$ cat src/rtl/shifter_arbiter_if.sv
// rtl/shifter_arbiter_if.sv - requester/shifter signal bundle for shifter_arbiter
interface shifter_arbiter_if;
  logic        req0;
  logic        req1;
  logic [31:0] dataA0;
  logic [31:0] dataA1;
  logic [31:0] dataB0;
  logic [31:0] dataB1;
  logic [5:0]  Signal0;
  logic [5:0]  Signal1;
  logic        gnt0;
  logic        gnt1;
  logic        done0;
  logic        done1;
  logic [31:0] shA;
  logic [31:0] shB;
  logic [5:0]  shSignal;
  logic [31:0] shOut;
  logic [31:0] dataOut;
  logic        busy;

  // arbiter side
  modport slave (
    input  req0, req1, dataA0, dataA1, dataB0, dataB1, Signal0, Signal1, shOut,
    output gnt0, gnt1, done0, done1, shA, shB, shSignal, dataOut, busy
  );

  // requester/shifter side
  modport master (
    output req0, req1, dataA0, dataA1, dataB0, dataB1, Signal0, Signal1, shOut,
    input  gnt0, gnt1, done0, done1, shA, shB, shSignal, dataOut, busy
  );
endinterface

$ cat src/rtl/shifter_arbiter.sv
// rtl/shifter_arbiter.sv - two-requester arbiter for one shared barrel shifter; SHIFTER_ARB_RR_EN enables round-robin
module shifter_arbiter #(
  parameter int SHIFT_LAT = 1
) (
  input logic              clk,
  input logic              reset,
  shifter_arbiter_if.slave bus
);

  typedef enum logic [1:0] {IDLE = 2'd0, BUSY = 2'd1, DONE = 2'd2} state_t;

  localparam logic [3:0] CNT_LOAD = 4'(SHIFT_LAT - 1);

  state_t      state;
  state_t      state_n;
  logic [3:0]  cnt;
  logic        owner;
  logic [31:0] op_a;
  logic [31:0] op_b;
  logic [5:0]  op_sig;
  logic [31:0] data_out;
  logic        gnt0_q;
  logic        gnt1_q;
  logic        done0_q;
  logic        done1_q;
  logic        busy_q;
  logic        pick;
  logic        take;
  logic        cap;

`ifdef SHIFTER_ARB_RR_EN
  logic        ptr;

  // winner: favoured requester on a tie, otherwise whoever is asking
  always_comb begin
    pick = 1'b0;
    if (bus.req0 && bus.req1) pick = ptr;
    else                      pick = bus.req1;
  end

  // pointer moves to the loser after every grant
  always_ff @(posedge clk or posedge reset) begin
    if (reset)     ptr <= 1'b0;
    else if (take) ptr <= ~pick;
  end
`else
  // winner: requester 0 always wins when it asks
  always_comb begin
    pick = 1'b0;
    pick = ~bus.req0;
  end
`endif

  // next-state logic; requests only looked at in IDLE
  always_comb begin
    state_n = state;
    take    = 1'b0;
    cap     = 1'b0;
    case (state)
      IDLE: begin
        if (bus.req0 || bus.req1) begin
          state_n = BUSY;
          take    = 1'b1;
        end
      end
      BUSY: begin
        if (cnt == 4'd0) begin
          state_n = DONE;
          cap     = 1'b1;
        end
      end
      DONE:    state_n = IDLE;
      default: state_n = IDLE;
    endcase
  end

  // state register
  always_ff @(posedge clk or posedge reset) begin
    if (reset) state <= IDLE;
    else       state <= state_n;
  end

  // handshake pulses, operand latch, latency counter and result capture
  always_ff @(posedge clk or posedge reset) begin
    if (reset) begin
      gnt0_q   <= 1'b0;
      gnt1_q   <= 1'b0;
      done0_q  <= 1'b0;
      done1_q  <= 1'b0;
      busy_q   <= 1'b0;
      cnt      <= 4'd0;
      owner    <= 1'b0;
      op_a     <= 32'd0;
      op_b     <= 32'd0;
      op_sig   <= 6'd0;
      data_out <= 32'd0;
    end else begin
      gnt0_q  <= take & ~pick;
      gnt1_q  <= take & pick;
      done0_q <= cap & ~owner;
      done1_q <= cap & owner;
      busy_q  <= (state_n != IDLE);
      if (take) begin
        owner  <= pick;
        cnt    <= CNT_LOAD;
        op_a   <= pick ? bus.dataA1  : bus.dataA0;
        op_b   <= pick ? bus.dataB1  : bus.dataB0;
        op_sig <= pick ? bus.Signal1 : bus.Signal0;
      end else if (state == BUSY && cnt != 4'd0) begin
        cnt <= cnt - 4'd1;
      end
      if (cap) data_out <= bus.shOut;
    end
  end

  assign bus.gnt0     = gnt0_q;
  assign bus.gnt1     = gnt1_q;
  assign bus.done0    = done0_q;
  assign bus.done1    = done1_q;
  assign bus.busy     = busy_q;
  assign bus.dataOut  = data_out;
  assign bus.shA      = op_a;
  assign bus.shB      = op_b;
  assign bus.shSignal = op_sig;

endmodule

$ cat src/flat_wrapper.sv
// flat-port wrapper written by rule: the top's interface ports become plain ports
module shifter_arbiter_flat 
#(
  parameter int SHIFT_LAT = 1
)
  (clk, reset, bus_req0, bus_req1, bus_dataA0, bus_dataA1, bus_dataB0, bus_dataB1, bus_Signal0, bus_Signal1, bus_shOut, bus_gnt0, bus_gnt1, bus_done0, bus_done1, bus_shA, bus_shB, bus_shSignal, bus_dataOut, bus_busy);
  shifter_arbiter_if bus_i ();
  input logic clk;
  input logic reset;
  input wire logic [$bits(bus_i.req0)-1:0] bus_req0;
  input wire logic [$bits(bus_i.req1)-1:0] bus_req1;
  input wire logic [$bits(bus_i.dataA0)-1:0] bus_dataA0;
  input wire logic [$bits(bus_i.dataA1)-1:0] bus_dataA1;
  input wire logic [$bits(bus_i.dataB0)-1:0] bus_dataB0;
  input wire logic [$bits(bus_i.dataB1)-1:0] bus_dataB1;
  input wire logic [$bits(bus_i.Signal0)-1:0] bus_Signal0;
  input wire logic [$bits(bus_i.Signal1)-1:0] bus_Signal1;
  input wire logic [$bits(bus_i.shOut)-1:0] bus_shOut;
  output wire logic [$bits(bus_i.gnt0)-1:0] bus_gnt0;
  output wire logic [$bits(bus_i.gnt1)-1:0] bus_gnt1;
  output wire logic [$bits(bus_i.done0)-1:0] bus_done0;
  output wire logic [$bits(bus_i.done1)-1:0] bus_done1;
  output wire logic [$bits(bus_i.shA)-1:0] bus_shA;
  output wire logic [$bits(bus_i.shB)-1:0] bus_shB;
  output wire logic [$bits(bus_i.shSignal)-1:0] bus_shSignal;
  output wire logic [$bits(bus_i.dataOut)-1:0] bus_dataOut;
  output wire logic [$bits(bus_i.busy)-1:0] bus_busy;
  assign bus_i.req0 = bus_req0;
  assign bus_i.req1 = bus_req1;
  assign bus_i.dataA0 = bus_dataA0;
  assign bus_i.dataA1 = bus_dataA1;
  assign bus_i.dataB0 = bus_dataB0;
  assign bus_i.dataB1 = bus_dataB1;
  assign bus_i.Signal0 = bus_Signal0;
  assign bus_i.Signal1 = bus_Signal1;
  assign bus_i.shOut = bus_shOut;
  assign bus_gnt0 = bus_i.gnt0;
  assign bus_gnt1 = bus_i.gnt1;
  assign bus_done0 = bus_i.done0;
  assign bus_done1 = bus_i.done1;
  assign bus_shA = bus_i.shA;
  assign bus_shB = bus_i.shB;
  assign bus_shSignal = bus_i.shSignal;
  assign bus_dataOut = bus_i.dataOut;
  assign bus_busy = bus_i.busy;
  shifter_arbiter #(.SHIFT_LAT(SHIFT_LAT)) u_core (.clk(clk), .reset(reset), .bus(bus_i));
endmodule
$ cat config.mk
export PLATFORM = asap7
export DESIGN_NAME = shifter_arbiter_flat
export DESIGN_NICKNAME = d
export VERILOG_FILES = /design/src/rtl/shifter_arbiter_if.sv /design/src/rtl/shifter_arbiter.sv /design/src/flat_wrapper.sv
export SDC_FILE = /design/constraint.sdc
export NUM_CORES = 1
export LEC_CHECK = 0
export BUFFER_PORTS_ARGS = -buffer_cell BUFx2_ASAP7_75t_R
export CAP_MARGIN = 0
export CORE_ASPECT_RATIO = 2
export CORE_MARGIN = 2
export CORE_UTILIZATION = 55
export CORNER = TC
export CTS_BUF_LIST = BUFx8_ASAP7_75t_R
export DETAILED_ROUTE_END_ITERATION = 6
export PLACE_DENSITY = 0.94
export REMOVE_ABC_BUFFERS = 1
export SLEW_MARGIN = 20
export SYNTH_ARGS = -nofsm -noshare
export SYNTH_HDL_FRONTEND = slang
export SYNTH_SLANG_ARGS = --single-unit
export TNS_END_PERCENT = 30
$ cat constraint.sdc
# times in ps, capacitances in fF
create_clock -name clk -period 940 [get_ports clk]
set_input_delay 94 -clock clk [delete_from_list [all_inputs] [get_ports clk]]
set_output_delay 94 -clock clk [all_outputs]
set_load 2 [all_outputs]
$ cat asap7_excerpts/config.mk
# Some lines of asap7/config.mk
# The design's config.mk overrides what is set with ?=.
export DONT_USE_CELLS          = *x1p*_ASAP7* *xp*_ASAP7*
export DONT_USE_CELLS          += SDF* ICG*
export MIN_ROUTING_LAYER       ?= M2
export MIN_CLK_ROUTING_LAYER   ?= M4
export MAX_ROUTING_LAYER       ?= M7
$ cat asap7_excerpts/tech.lef
# Some lines of asap7/lef/asap7_tech_1x_201209.lef
LAYER M2
  TYPE ROUTING ;
  DIRECTION HORIZONTAL ;
  WIDTH 0.018 ;
  PITCH 0.045 0.036 ;
END M2
LAYER M3
  TYPE ROUTING ;
  DIRECTION VERTICAL ;
  PITCH 0.036 ;
  WIDTH 0.018 ;
END M3
LAYER M4
  TYPE ROUTING ;
  DIRECTION HORIZONTAL ;
  PITCH 0.048 ;
  WIDTH 0.024 ;
END M4
LAYER M5
  TYPE ROUTING ;
  DIRECTION VERTICAL ;
  PITCH 0.048 ;
  WIDTH 0.024 ;
END M5
LAYER M6
  TYPE ROUTING ;
  DIRECTION HORIZONTAL ;
  PITCH 0.064 ;
  WIDTH 0.032 ;
END M6
LAYER M7
  TYPE ROUTING ;
  DIRECTION VERTICAL ;
  PITCH 0.064 ;
  WIDTH 0.032 ;
  TYPE ROUTING ;
  DIRECTION VERTICAL ;
END M7
# Some lines of asap7/lef/asap7sc7p5t_28_R_1x_220121a.lef
SITE asap7sc7p5t
  CLASS CORE ;
  SIZE 0.054 BY 0.270 ;
END asap7sc7p5t
$ cat asap7_excerpts/setRC.tcl
# Some lines of asap7/setRC.tcl
# kohm/um and fF/um, for estimates until the routed wires are extracted.
set_layer_rc -layer M2 -resistance 4.62311E-02 -capacitance 1.84542E-01
set_layer_rc -layer M3 -resistance 3.63251E-02 -capacitance 1.53955E-01
set_layer_rc -layer M4 -resistance 2.03083E-02 -capacitance 1.89434E-01
set_layer_rc -layer M5 -resistance 1.93005E-02 -capacitance 1.71593E-01
set_layer_rc -layer M6 -resistance 1.18619E-02 -capacitance 1.76146E-01
set_layer_rc -layer M7 -resistance 1.25311E-02 -capacitance 1.47030E-01
set_wire_rc -signal -resistance 3.23151E-02 -capacitance 1.73323E-01
set_wire_rc -clock -resistance 5.13971E-02 -capacitance 1.44549E-01
$ cat asap7_excerpts/cells.lib
/* An excerpt, not the whole library; the values are those that the flow read. Cells: for some kinds
   of gate, the type with the most total area after synthesis of run 1. Some cells of the worst
   setup path after synthesis of run 1 are included. Some of that path's arcs have their delay
   table, in full. Of an arc's conditions, only those that set its delay on the path are kept.
   Further tables are examples, with their first few index points only. Units and nominal
   conditions, the same in each file, are given once. Everything else is left out. */
/* asap7/lib/NLDM/asap7sc7p5t_AO_RVT_TT_nldm_211120.lib.gz */
library (asap7sc7p5t_AO_RVT_TT_nldm_211120) {
  delay_model : table_lookup;
  capacitive_load_unit (1,ff);
  leakage_power_unit : "1pW";
  time_unit : "1ps";
  voltage_unit : "1V";
  nom_temperature : 25;
  nom_voltage : 0.7;
  operating_conditions (PVT_0P7V_25C) {
    process : 1;
    temperature : 25;
    voltage : 0.7;
  }
  power_lut_template (power_template_7x7_x1) {
    variable_1 : input_transition_time;
    variable_2 : total_output_net_capacitance;
  }
  cell (AOI21x1_ASAP7_75t_R) {
    area : 0.11664;
    leakage_power () {
      value : 126.959;
    }
    pin (Y) {
      direction : output;
      function : "(!A1 * !B) + (!A2 * !B)";
      max_capacitance : 23.04;
      internal_power () {
        related_pin : "B";
        when : "(!A1 * !A2)";
        rise_power (power_template_7x7_x1) {
          index_1 ("5, 10, 20");
          index_2 ("0.36, 0.72, 1.44");
          values ( \
            "0.253657, 0.257604, 0.26242", \
            "0.247912, 0.252821, 0.257262", \
            "0.24765, 0.247589, 0.24913" \
          );
        }
      }
    }
    pin (A1) {
      direction : input;
      capacitance : 1.11252;
    }
    pin (A2) {
      direction : input;
      capacitance : 0.963289;
    }
    pin (B) {
      direction : input;
      capacitance : 1.13437;
    }
  }
}
/* asap7/lib/NLDM/asap7sc7p5t_INVBUF_RVT_TT_nldm_220122.lib.gz */
library (asap7sc7p5t_INVBUF_RVT_TT_nldm_211120) {
  lu_table_template (delay_template_7x7_x1) {
    variable_1 : input_net_transition;
    variable_2 : total_output_net_capacitance;
  }
  cell (BUFx6f_ASAP7_75t_R) {
    area : 0.1458;
    pin (Y) {
      direction : output;
      function : "A";
      max_capacitance : 184.32;
      timing () {
        related_pin : "A";
        timing_sense : positive_unate;
        timing_type : combinational;
        cell_rise (delay_template_7x7_x1) {
          index_1 ("5, 10, 20, 40, 80, 160, 320");
          index_2 ("2.88, 5.76, 11.52, 23.04, 46.08, 92.16, 184.32");
          values ( \
            "14.6889, 17.1104, 21.3629, 29.3102, 44.8283, 75.684, 137.297", \
            "16.4199, 18.8364, 23.095, 31.0416, 46.5694, 77.4367, 139.047", \
            "19.7255, 22.1322, 26.3731, 34.3126, 49.7557, 80.5637, 142.182", \
            "24.7103, 27.1907, 31.4782, 39.4574, 54.9336, 85.8037, 147.427", \
            "31.5073, 34.1041, 38.4662, 46.4557, 61.9693, 92.7839, 154.335", \
            "40.4254, 43.3018, 47.886, 55.9021, 71.342, 102.21, 164.215", \
            "51.7087, 55.0676, 60.1395, 68.4044, 83.7605, 114.497, 176.085" \
          );
        }
      }
    }
    pin (A) {
      direction : input;
      capacitance : 1.20287;
    }
  }
}
/* asap7/lib/NLDM/asap7sc7p5t_OA_RVT_TT_nldm_211120.lib.gz */
library (asap7sc7p5t_OA_RVT_TT_nldm_211120) {
  lu_table_template (delay_template_7x7_x1) {
    variable_1 : input_net_transition;
    variable_2 : total_output_net_capacitance;
  }
  cell (OA211x2_ASAP7_75t_R) {
    area : 0.11664;
    leakage_power () {
      value : 158.446;
    }
    pin (Y) {
      direction : output;
      function : "(A1 * B * C) + (A2 * B * C)";
      max_capacitance : 92.16;
      timing () {
        related_pin : "C";
        timing_sense : positive_unate;
        timing_type : combinational;
        when : "(A1 * A2 * B)";
        cell_fall (delay_template_7x7_x1) {
          index_1 ("5, 10, 20, 40, 80, 160, 320");
          index_2 ("1.44, 2.88, 5.76, 11.52, 23.04, 46.08, 92.16");
          values ( \
            "37.0058, 41.0607, 47.5157, 58.1901, 77.7215, 115.512, 190.652", \
            "38.6479, 42.7264, 49.1665, 59.8445, 79.4002, 117.215, 192.336", \
            "42.104, 46.1781, 52.5883, 63.3702, 82.926, 120.724, 195.861", \
            "49.774, 53.8421, 60.2916, 71.0875, 90.6308, 128.458, 203.58", \
            "64.0913, 68.2256, 74.6866, 85.4773, 104.973, 142.811, 217.838", \
            "86.499, 91.0953, 98.195, 109.334, 129.061, 166.855, 241.953", \
            "118.42, 123.889, 131.769, 143.737, 163.894, 201.632, 276.585" \
          );
        }
      }
    }
    pin (A1) {
      direction : input;
      capacitance : 0.488092;
    }
    pin (A2) {
      direction : input;
      capacitance : 0.516908;
    }
    pin (B) {
      direction : input;
      capacitance : 0.393812;
    }
    pin (C) {
      direction : input;
      capacitance : 0.404454;
    }
  }
}
/* asap7/lib/NLDM/asap7sc7p5t_SEQ_RVT_TT_nldm_220123.lib */
library (asap7sc7p5t_SEQ_RVT_TT_nldm_220123) {
  power_lut_template (passive_power_template_7x1) {
    variable_1 : input_transition_time;
  }
  cell (DFFASRHQNx1_ASAP7_75t_R) {
    area : 0.37908;
    leakage_power () {
      value : 288.555;
    }
    pin (QN) {
      direction : output;
      function : "IQN";
      max_capacitance : 46.08;
    }
    pin (CLK) {
      direction : input;
      capacitance : 0.462899;
      internal_power () {
        when : "(!D * !RESETN * !SETN * !QN)";
        rise_power (passive_power_template_7x1) {
          index_1 ("5, 10");
          values ( \
            "0.267014, 0.264108" \
          );
        }
      }
    }
    pin (D) {
      direction : input;
      capacitance : 0.561679;
    }
    pin (RESETN) {
      direction : input;
      capacitance : 0.73979;
    }
    pin (SETN) {
      direction : input;
      capacitance : 1.07945;
    }
    ff (IQN,IQNN) {
      clear : "!SETN";
      clocked_on : "CLK";
      next_state : "!D";
      preset : "!RESETN";
    }
  }
}
/* asap7/lib/NLDM/asap7sc7p5t_SIMPLE_RVT_TT_nldm_211120.lib.gz */
library (asap7sc7p5t_SIMPLE_RVT_TT_nldm_211120) {
  lu_table_template (delay_template_7x7_x1) {
    variable_1 : input_net_transition;
    variable_2 : total_output_net_capacitance;
  }
  cell (NAND2x1_ASAP7_75t_R) {
    area : 0.08748;
    pin (Y) {
      direction : output;
      function : "(!A) + (!B)";
      max_capacitance : 46.08;
      timing () {
        related_pin : "A";
        timing_sense : negative_unate;
        timing_type : combinational;
        cell_fall (delay_template_7x7_x1) {
          index_1 ("5, 10, 20, 40, 80, 160, 320");
          index_2 ("0.72, 1.44, 2.88, 5.76, 11.52, 23.04, 46.08");
          values ( \
            "7.47976, 9.5856, 13.7298, 21.9732, 38.4309, 71.3278, 137.124", \
            "8.81233, 10.9406, 15.108, 23.3538, 39.8414, 72.7334, 138.525", \
            "10.6367, 13.1409, 17.5877, 25.8649, 42.3261, 75.2554, 141.041", \
            "13.2224, 16.3091, 21.5071, 30.6774, 47.2905, 80.2345, 145.816", \
            "16.2852, 20.5129, 27.1652, 38.1793, 56.6533, 89.7456, 155.222", \
            "19.0939, 25.0875, 34.4201, 48.9438, 71.4605, 108.493, 174.931", \
            "19.7212, 28.5903, 42.0332, 62.3251, 92.2146, 137.981, 212.166" \
          );
        }
      }
    }
    pin (A) {
      direction : input;
      capacitance : 0.990183;
    }
    pin (B) {
      direction : input;
      capacitance : 0.990331;
    }
  }
}
# Word-level counts from Yosys, hierarchy flattened
# Index checks and enable logic that the tools add are counted.
# op_classes
n_addsub	1
n_eq_ne	1
n_mux	12
bitwise	6
n_reduce_logical	7
# ops
op	n
32-bit 2-to-1 mux	2
4-bit 2-to-1 mux	2
6-bit 2-to-1 mux	1
1-bit bitwise AND	4
4-bit zero test	1
1-bit 2-to-1 mux	4
2-bit 2-to-1 mux	2
2-bit case mux with 2 select lines	1
2-bit nonzero test	2
4-bit nonzero test	1
4-bit by 1-bit subtractor with 4-bit output, second input constant	1
2-bit by 1-bit == test with 1-bit output, second input constant	1
2-bit zero test	1
1-bit inverter	2
1-bit logical AND	1
1-bit logical OR	1
# totals
reg_bits	114
input_bits	176
output_inout_bits	107
word_cells	39

# Longest topological paths before layout
# Gate-level depths: netlist of run 1.
# logic_depth
word_depth	4
ltp_mapped	6
depth_no_buf	3

# Least setup slack after synthesis of run 1
# OpenSTA, ideal clock, no wires.
# synth_path
path_type	input to register
from	in bus_req0
to	reg u_core.op_a[10] (netlist: u_core.bus.shA[10])
setup_ps	24.0
arrival_ps	237.3
required_time_ps	916.0
slack_ps	678.7
stages	6
path_buffers	3
cell_sequence	BUFx6f -> BUFx3 -> BUFx2 -> NAND2x1 -> OA211x2 -> AOI21x1
# synth_via
elab_chain_cells	3
elab_cells_between_ends	4
classes_between	mux: 3; reduce/logical: 1
# synth_rtl
element	line	rtl
from (decl)	flat_wrapper.sv:10	input wire logic [$bits(bus_i.req0)-1:0] bus_req0;
1-bit logical OR	shifter_arbiter.sv:61	if (bus.req0 || bus.req1) begin
1-bit 2-to-1 mux	shifter_arbiter.sv:61	
1-bit 2-to-1 mux	shifter_arbiter.sv:59	case (state)
to (signal assigned)	shifter_arbiter.sv:106	op_a <= pick ? bus.dataA1 : bus.dataA0;
to (decl)	shifter_arbiter.sv:18	logic [31:0] op_a;
# Parallel ways exist; a longest one is shown, timed or not.
# A chain may end at the register's enable or synchronous reset.

# Final worst setup path of run 1
# layout_path
from	reg u_core.state[0]
to	reg u_core.op_b[10] (netlist: u_core.bus.shB[10])
# layout_via
elab_chain_cells	2
# layout_rtl
element	line	rtl
from (decl)	shifter_arbiter.sv:14	state_t state;
from (signal assigned)	shifter_arbiter.sv:80	else state <= state_n;
2-bit zero test	shifter_arbiter.sv:59	
1-bit 2-to-1 mux	shifter_arbiter.sv:59	
to (signal assigned)	shifter_arbiter.sv:107	op_b <= pick ? bus.dataB1 : bus.dataB0;
to (decl)	shifter_arbiter.sv:19	logic [31:0] op_b;
# Every way passes these cells.

# The excerpt's cells in the synthesized netlist of run 1
# synth_cell_usage
cell_type	n	total_area_um2
DFFASRHQNx1	114	43.215
AOI21x1	71	8.281
OA211x2	71	8.281
NAND2x1	73	6.386
BUFx6f	10	1.458
other types (20)	313	20.674
all cells	652	88.296

# Slew, load and delay along the worst setup path after synthesis of run 1
# OpenSTA, ideal clock, no wires.
# synth_launch
path_type	input to register
port_arrival_ps	94.0
# synth_path_arcs
cell_type	arc	edge_in_out	input_transition_ps	fanout	load_cap_fF	arc_delay_ps	out_arrival_ps
BUFx6f	A to Y	rise to rise	0.0	9	5.28	15.0	109.0
BUFx3	A to Y	rise to rise	12.1	10	6.25	25.1	134.0
BUFx2	A to Y	rise to rise	22.4	10	9.90	40.5	174.5
NAND2x1	A to Y	rise to fall	46.8	1	0.40	12.3	186.8
OA211x2	C to Y	fall to fall	10.8	1	1.13	38.0	224.8
AOI21x1	B to Y	fall to rise	14.5	1	0.56	12.5	237.3
# synth_capture
arrival_ps	237.3
required_time_ps	916.0
slack_ps	678.7

==> summary.txt, run 1 <==
Power
  • P_sw: 300 uW
  • Logic gate share of total power: 45.2%
  • Power Total: 794 uW
  • Power per Cell Area: 6700 nW/um^2
  • Register share of total power: 38.0%
  • Int Pwr: 494 uW
  • Worst VDD drop: 2.18 mV
  • Clock power share: 16.8%
  • Switching fraction of total power: 37.8%
  • LEAKAGE: 78.8 nW

Layout
  • Share of cells above drive strength 1: 41.3%
  • Synth-to-Final Area Change: 34.2%
  • Most frequent cells in the layout: BUFx2 (281), INVx1 (187), DFFASRHQNx1 (114), TIEHIx1 (114), NAND2x1 (73)
  • # nets final: 1199
  • # fillers: 717
  • Most common cell after layout, fill and taps aside: BUFx2
  • Final Util: 76.2%
  • Antenna diode count: 0
  • Final Non-Filler Cells: 1166

Place
  • Port Buffer Count: 282
  • Setup WS pre-CTS: 503 ps
  • GPL Wtd Cong: 0.607
  • Placed insts: 1130
  • HPWL after DPL: 2.00 mm

Synth
  • Post-Syn Area per Cell: 0.135 sq um
  • Compound-gate portion of the synthesized area: 23.1%
  • Post-synthesis sequential area ratio: 48.9%
  • Synthesized instance count: 652
  • Synth top area cells: DFFASRHQNx1 (49%), AOI21x1 (9.4%), OA211x2 (9.4%)
  • Cell area after synthesis: 88.3 sq um
  • #FFs+latches synth: 114
  • Top cell type by total area after synthesis: DFFASRHQNx1
  • XOR/XNOR Fraction of Synth Area: 0.182%
  • Top cell type's share of synthesized area: 48.9%
  • Synth cell types: 25
  • Simple-gate share of the synthesized area: 13.2%
  • Adder-cell share of the synthesized area: 0%
  • Yosys warns: 1
  • Largest family of logic cells by synthesized area: compound AO/OA/AOI/OAI gates

Route
  • DRC viols: 0
  • Post-Route WL: 2.52 mm
  • Post-DR wirelength/cell: 2.16 um
  • Number of routed nets with antenna violations: 0
  • Pre-antenna DRT Iters: 4
  • Routed vias/inst: 6.24
  • DR vias: 7275
  • Initial detailed-routing violation count: 254

STA
  • Relative slew slack: 26.7%
  • Final Cycle Share: 49.2%
  • Clk_skew: 2.89 ps
  • Pins over their slew limit: 0
  • Final setup vio count: 0
  • Min Tclk post-route: 463 ps
  • Highest Clock Rate: 2.16 GHz
  • Least-Margin Pin Slew: 235 ps
  • RSZ-0062 raised after global routing: no
  • Final setup TNS: 0 ps
  • Hold Violations, Final: 0
  • Final worst slack: 477 ps

Clock network
  • Hold Buf Count CTS: 0
  • CTS Buf Count: 17
  • Longest Clk Path Bufs: 2
  • # clock sinks: 114
  • Htree depth: 4
  • CTS tree: built
  • CTS Root Cell: BUFx8
  • Clock Latency Late Sink: 61 ps
  • Clk pin slew, worst setup/hold paths: 15 ps
  • Setup Fix Bufs, Post-CTS: 0
  • CTS resizes: 0

GRT
  • Largest net degree at the start of global routing: 104
  • Overflow after GRT: 0
  • Gr usage total: 10.7%
  • Vias in the first global route: 6903
  • First-pass GRT wire length: 3.76 mm

Worst setup path
  • FF-to-FF Start: u_core.state[0]$_DFF_PP0_
  • Worst Reg2Reg Path Length in Cells: 3
  • Critical path destination: u_core.bus.shB[10]$_DFFE_PP0P_
  • Critical Path AT: 502 ps
  • RR Endpoint: u_core.bus.shB[10]$_DFFE_PP0P_
  • Worst Setup End Kind: flip-flop
  • Worst Setup SP: u_core.state[0]$_DFF_PP0_
  • Crit path max fanout: 72
  • Worst EP required: 979 ps
  • Crit start category: flip-flop
  • Reg2reg setup slack: 477 ps
  • Critical path class: reg2reg

Floorplan
  • Std-Cell Rows: 65
  • Die width: 13.0 um
  • Core ar.: 155 sq um
  • Initial Utilization: 56.8%
  • DIE HEIGHT: 21.9 um
  • Die ar.: 284 sq um
  • Number of top-level pins: 283

Run
  • Max Cap Viol: 0

Status
  • Outcome: finished clean

Hold path
  • Hold Crit Class: in2async
final cells by class:
type | count | area (sq um) | area share, %
Tie cell | 114 | 4.99 | 4.21
Clock buffer | 20 | 3.50 | 2.95
Timing Repair Buffer | 290 | 21.9 | 18.5
Clock inverter | 12 | 0.787 | 0.664
Multi-Input combinational cell | 300 | 32.1 | 27.1
Sequential cell | 114 | 43.2 | 36.5
Inverter | 186 | 8.16 | 6.89
Tap cell | 130 | 3.79 | 3.20
per-layer routing:
metal  routed length, um  global-route usage [%]  up-vias
M1                     -                       -     2722
M2                   630                    17.4     3705
M3                  1160                    20.3      635
M4                   383                    6.59      211
M5                   345                    8.82        2
M6                     0                       0        0
M7                     0                       0        -
power by group through the flow:
| stage | Combinational [mW] | Clock (mW) | Sequential [mW] |
|---|---|---|---|
| floorplan | 0.237 | 0 | 0.297 |
| global placement | 0.352 | 0 | 0.303 |
| detailed placement | 0.356 | 0 | 0.305 |
| CTS | 0.358 | 0.134 | 0.301 |
| global route | 0.378 | 0.139 | 0.305 |
| finish | 0.359 | 0.133 | 0.302 |
worst max-delay path, cell delays in order (launching register included):
cell         delay, ps
DFFASRHQNx1        147
OA211x2            151
OA211x2             90
AOI21x1             15
cells in the mapped netlist, drive strengths merged:
cell type  instances
INV              186
DFFASRHQN        114
NAND2             73
AOI21             71
OA211             71
BUF               51
OA21              32
OR5               32
AND3               4
OR3                3
AND2               2
AND4               2
NOR2               2
OR4                2
AND5               1
AO21               1
AOI211             1
OAI21              1
OAI22              1
TIEHI              1
XNOR2              1
how the worst min path moves through the flow:
stage,start,end,slack [ps],depth (start not counted)
3_5_place_dp,u_core.bus.shB[14]$_DFFE_PP0P_,u_core.bus.shB[14]$_DFFE_PP0P_,58,1
3_3_place_gp,u_core.bus.shA[18]$_DFFE_PP0P_,u_core.bus.shA[18]$_DFFE_PP0P_,57,1
5_1_grt,reset,u_core.bus.shA[5]$_DFFE_PP0P_,51,2
6_report,reset,u_core.bus.shA[5]$_DFFE_PP0P_,48,2
4_1_cts,reset,u_core.bus.shA[5]$_DFFE_PP0P_,52,2
2_1_floorplan,u_core.bus.shA[0]$_DFFE_PP0P_,u_core.bus.shA[0]$_DFFE_PP0P_,56,1
stage by stage:
stage,hold WS (ps),instance area [sq um]
after floorplan,56.0,88.5
after global placement,57.5,113
after detailed placement,58.1,113
after CTS,51.6,118
after global routing,51.2,119
final,47.8,119
cell families after synthesis:
group / after synthesis
AO/OA/AOI/OAI: 178
XOR/XNOR: 1
buffers and inverters: 237
flip-flops: 114
other: 1
AND/OR/NAND/NOR: 121
sequential cells by signal (all words and copies together) (netlist names):
register,cells
u_core.bus.busy,1
u_core.bus.gnt1,1
u_core.bus.gnt0,1
u_core.state,2
u_core.bus.done1,1
u_core.bus.shB,32
u_core.bus.dataOut,32
u_core.bus.shSignal,6
u_core.bus.shA,32
u_core.bus.done0,1
u_core.cnt,4
u_core.owner,1
No activity file was read; power rests on OpenSTA's default activity.
==> inputs of run 2 (changes only) <==
CORE_UTILIZATION = 51   (was 55)
PLACE_DENSITY = 0.88   (was 0.94)
clock period = 480 ps   (was 940 ps; I/O delays follow)
==> summary.txt, run 2 (same netlist as run 1, synthesis figures left out) <==
Worst setup path
  • CP top delay family: compound AO/OA/AOI/OAI gates
  • Crit start category: flip-flop
  • Crit path buf inv count: 0
  • Max stage delay on crit path: 120 ps
  • Crit path cell chain: OA211x2 > OA211x2 > AOI21x1
  • Crit path max fanout: 72
  • Worst EP required: 517 ps
  • Reg2reg setup slack: 129 ps
  • Critical Path AT: 388 ps
  • CP max stage cell: OA211x2
  • Worst Setup End Kind: flip-flop
  • Crit path top cell by count: OA211x2
  • Critical path class: reg2reg

Place
  • HPWL after DPL: 1.97 mm
  • Placed instance area: 114 sq um
  • Setup WS pre-CTS: 117 ps
  • GPL Wtd Cong: 0.595
  • Port Buffer Count: 282

GRT
  • Gr usage total: 9.90%
  • First-pass GRT wire length: 3.76 mm
  • Largest net degree at the start of global routing: 78
  • Vias in the first global route: 6869
  • Overflow after GRT: 0

STA
  • Clk_skew: 3.41 ps
  • Relative slew slack: 29.3%
  • RSZ-0062 raised after global routing: no
  • Min Tclk post-route: 351 ps
  • Least-Margin Pin Slew: 226 ps
  • Hold Violations, Final: 0
  • Final worst slack: 129 ps
  • Final setup vio count: 0
  • Highest Clock Rate: 2.85 GHz
  • Pins over their slew limit: 0
  • Final Cycle Share: 73.2%

Clock network
  • Longest Clk Path Bufs: 2
  • CTS Root Cell: BUFx8
  • Hold Buf Count CTS: 0
  • # clock sinks: 114
  • CTS Buf Count: 17
  • Htree depth: 4
  • Clock Latency Late Sink: 61 ps
  • CTS resizes: 0
  • Clk pin slew, worst setup/hold paths: 14 ps
  • CTS tree: built
  • Setup Fix Bufs, Post-CTS: 0

Layout
  • Synth-to-Final Area Change: 33.9%
  • Final Util: 69.7%
  • Most frequent cells in the layout: BUFx2 (281), INVx1 (186), DFFASRHQNx1 (114), TIEHIx1 (114), NAND2x1 (73)
  • Most common cell after layout, fill and taps aside: BUFx2
  • Antenna diode count: 0
  • Share of cells above drive strength 1: 41.5%
  • # nets final: 1200
  • Fin area: 118 sq um

Power
  • Power per Cell Area: 13100 nW/um^2
  • LEAKAGE: 77.9 nW
  • Register share of total power: 37.4%
  • Worst VDD drop: 4.55 mV
  • Int Pwr: 962 uW
  • Clock power share: 16.8%
  • Switching fraction of total power: 37.8%
  • Logic gate share of total power: 45.8%
  • Power Total: 1.55 mW
  • P_sw: 584 uW

Floorplan
  • Die width: 13.3 um
  • Core ar.: 170 sq um
  • DIE HEIGHT: 22.6 um
  • Initial Utilization: 52.1%
  • Die ar.: 301 sq um
  • Std-Cell Rows: 68
  • Number of top-level pins: 283

Route
  • Routed vias/inst: 6.22
  • Initial detailed-routing violation count: 229
  • DRC viols: 0
  • Number of routed nets with antenna violations: 0
  • Post-DR wirelength/cell: 2.13 um
  • Post-Route WL: 2.50 mm
  • Pre-antenna DRT Iters: 4
  • DR vias: 7297

Run
  • Max Cap Viol: 0

Hold path
  • Hold Crit Class: in2async

Status
  • Outcome: finished clean
-- run 2: cell count changes in the layout (fill, tap and decap cells not counted), sizes merged --
cell  previous run  this run
BUF            310       311
-- run 2: power by group through the flow --
stage	logic (mW)	registers, mW	clock network [mW]
final	0.708	0.579	0.260
after global routing	0.748	0.587	0.271
after CTS	0.715	0.579	0.261
after detailed placement	0.714	0.584	0
after global placement	0.706	0.582	0
after floorplan	0.464	0.582	0
-- run 2: worst paths after layout --
check	from	end	cells after the start
max	u_core.state[1]$_DFF_PP0_	u_core.bus.shA[9]$_DFFE_PP0P_	3
min in group clk	bus_dataB1[12]	u_core.bus.shB[12]$_DFFE_PP0P_	4
min reg2reg	u_core.bus.shA[23]$_DFFE_PP0P_	u_core.bus.shA[23]$_DFFE_PP0P_	1
max in group asynchronous	reset	u_core.bus.shB[18]$_DFFE_PP0P_	3
min	reset	u_core.bus.dataOut[6]$_DFFE_PP0P_	2
max reg2reg	u_core.state[1]$_DFF_PP0_	u_core.bus.shA[9]$_DFFE_PP0P_	3
-- run 2: per-stage QoR --
| step | setup TNS (ps) | cells | hold WS (ps) |
|---|---|---|---|
| 6_report | 0 | 1173 | 8.42 |
| 5_1_grt | 0 | 1173 | 5.39 |
| 4_1_cts | 0 | 1173 | 9.20 |
| 3_5_place_dp | 0 | 1141 | 57.8 |
| 3_3_place_gp | 0 | 1141 | 57.4 |
| 2_1_floorplan | -4098 | 714 | 45.1 |
-- run 2: per-layer routing --
layer / track usage, % / up-vias / wire length (um) / share of wire, %
M3: 19.4 / 600 / 1160 / 46
M6: 0 / 0 / 0 / 0
M2: 16.9 / 3772 / 714 / 29
M4: 5.46 / 201 / 318 / 13
M5: 7.37 / 0 / 308 / 12
M7: 0 / - / 0 / 0
M1: - / 2724 / - / -
-- run 2: final cells by class --
class,count,area [sq um]
Tie cell,114,4.99
Fill cell,872,51.3
Sequential cell,114,43.2
Tap cell,136,3.97
Clock inverter,12,0.773
Timing Repair Buffer,291,21.5
Multi-Input combinational cell,300,32.1
Inverter,186,8.16
Clock buffer,20,3.50
==> inputs of run 3 (changes only) <==
CORE_UTILIZATION = 46   (was 51)
PLACE_DENSITY = 0.85   (was 0.88)
clock period = 310 ps   (was 480 ps; I/O delays follow)
==> summary.txt, run 3 (same netlist as run 1, synthesis figures left out) <==
Clock network
  • # clock sinks: 114
  • CTS resizes: 0
  • Clock Latency Late Sink: 62 ps
  • CTS tree: built
  • Setup Fix Bufs, Post-CTS: 0
  • CTS Buf Count: 17
  • Clk pin slew, worst setup/hold paths: 15 ps
  • Htree depth: 4
  • Hold Buf Count CTS: 0
  • CTS Root Cell: BUFx8
  • Longest Clk Path Bufs: 2

Layout
  • Antenna diode count: 0
  • # nets final: 1207
  • Most common cell after layout, fill and taps aside: BUFx2
  • Final Util: 63.8%
  • Fin area: 119 sq um
  • Final Non-Filler Cells: 1186
  • Most frequent cells in the layout: BUFx2 (281), INVx1 (188), DFFASRHQNx1 (114), TIEHIx1 (114), NAND2x1 (73)
  • # fillers: 989
  • Synth-to-Final Area Change: 34.7%
  • Share of cells above drive strength 1: 41.7%

Worst setup path
  • Worst EP required: 350 ps
  • Crit path max fanout: 42
  • Crit start category: flip-flop
  • Critical Path AT: 318 ps
  • Worst Setup End Kind: flip-flop
  • Critical path class: reg2reg

Power
  • Power per Cell Area: 20100 nW/um^2
  • LEAKAGE: 78.8 nW
  • Worst VDD drop: 6.83 mV

STA
  • Highest Clock Rate: 3.60 GHz
  • RSZ-0062 raised after global routing: no
  • Min Tclk post-route: 277 ps
  • Final worst slack: 32.5 ps
  • Least-Margin Pin Slew: 239 ps
  • Hold Violations, Final: 0
  • Clk_skew: 3.75 ps
  • Pins over their slew limit: 0
  • Final Cycle Share: 89.5%
  • Final setup TNS: 0 ps
  • Final setup vio count: 0
  • Relative slew slack: 25.4%

Route
  • Post-DR wirelength/cell: 2.13 um
  • Pre-antenna DRT Iters: 4
  • DRC viols: 0
  • Number of routed nets with antenna violations: 0
  • Post-Route WL: 2.52 mm
  • DR vias: 7305
  • Routed vias/inst: 6.16
  • Initial detailed-routing violation count: 186

Place
  • Port Buffer Count: 282
  • Setup WS pre-CTS: 42.1 ps
  • Placed instance area: 115 sq um
  • Placed insts: 1154
  • HPWL after DPL: 2.00 mm
  • GPL Wtd Cong: 0.585

Run
  • Max Cap Viol: 0

Floorplan
  • Die ar.: 325 sq um
  • Initial Utilization: 47.4%
  • Std-Cell Rows: 71
  • Core ar.: 186 sq um
  • Die width: 13.8 um
  • DIE HEIGHT: 23.6 um
  • Number of top-level pins: 283

GRT
  • Largest net degree at the start of global routing: 115
  • Gr usage total: 9.22%
  • Vias in the first global route: 6908
  • Overflow after GRT: 0
  • First-pass GRT wire length: 3.79 mm

Hold path
  • Hold Crit Class: in2reg

Status
  • Outcome: finished clean
## run 3: cell count changes in the layout (fill, tap and decap cells not counted)
| cell | delta |
|---|---|
| INVx3 | -2 |
| BUFx3 | +5 |
| BUFx8 | -2 |
| BUFx6f | +2 |
| INVx1 | +2 |
| INVx4 | +2 |
## run 3: layer usage
layer / vias up / wire, um / global-route usage [%] / share of wire (%)
M4: 161 / 342 / 5.52 / 14
M1: 2738 / - / - / -
M6: 2 / 0 / 0 / 0
M7: - / 0 / 0 / 0
M5: 2 / 219 / 5.10 / 8.7
M2: 3813 / 734 / 15.7 / 29
M3: 589 / 1230 / 19.0 / 49
## run 3: final timing paths
kind	startpoint	slack, ps	cells past startpoint	end
max in group asynchronous	reset	222	3	u_core.bus.shB[7]$_DFFE_PP0P_
worst max-delay path	u_core.state[0]$_DFF_PP0_	33	4	u_core.bus.shB[13]$_DFFE_PP0P_
worst min-delay path	bus_Signal1[5]	6	4	u_core.bus.shSignal[5]$_DFFE_PP0P_
worst max register to register	u_core.state[0]$_DFF_PP0_	33	4	u_core.bus.shB[13]$_DFFE_PP0P_
worst min register to register	u_core.bus.shB[26]$_DFFE_PP0P_	57	1	u_core.bus.shB[26]$_DFFE_PP0P_
min in group asynchronous	reset	9	3	u_core.bus.dataOut[13]$_DFFE_PP0P_
## run 3: power breakdown
| part | total (mW) | switching (mW) | internal [mW] |
|---|---|---|---|
| clock | 0.385 | 0.176 | 0.208 |
| combinational | 1.11 | 0.604 | 0.507 |
| sequential | 0.893 | 0.133 | 0.760 |
| total | 2.39 | 0.913 | 1.48 |
## run 3: per-stage QoR
step,hold WS [ps],total power [mW]
3_3_place_gp,57.4,2.01
2_1_floorplan,28.1,1.53
5_1_grt,3.47,2.49
4_1_cts,2.57,2.41
6_report,6.41,2.39
3_5_place_dp,57.9,2.03
## run 3: worst max-delay path, cell delays in order (launching register included)
cell and delay (ps):
DFFASRHQNx1 71, OA211x2 50, BUFx3 35, OA211x2 65
AOI21x1 14
## run 3: final cells by class
type | count | area (sq um) | area share, %
clock inverters | 14 | 0.889 | 0.748
well taps | 142 | 4.14 | 3.48
flip-flops and latches | 114 | 43.2 | 36.3
clock buffers | 18 | 3.15 | 2.65
tie cells | 114 | 4.99 | 4.19
multi-input cells | 300 | 32.1 | 27.0
inverters | 186 | 8.16 | 6.87
repair buffers | 298 | 22.2 | 18.7
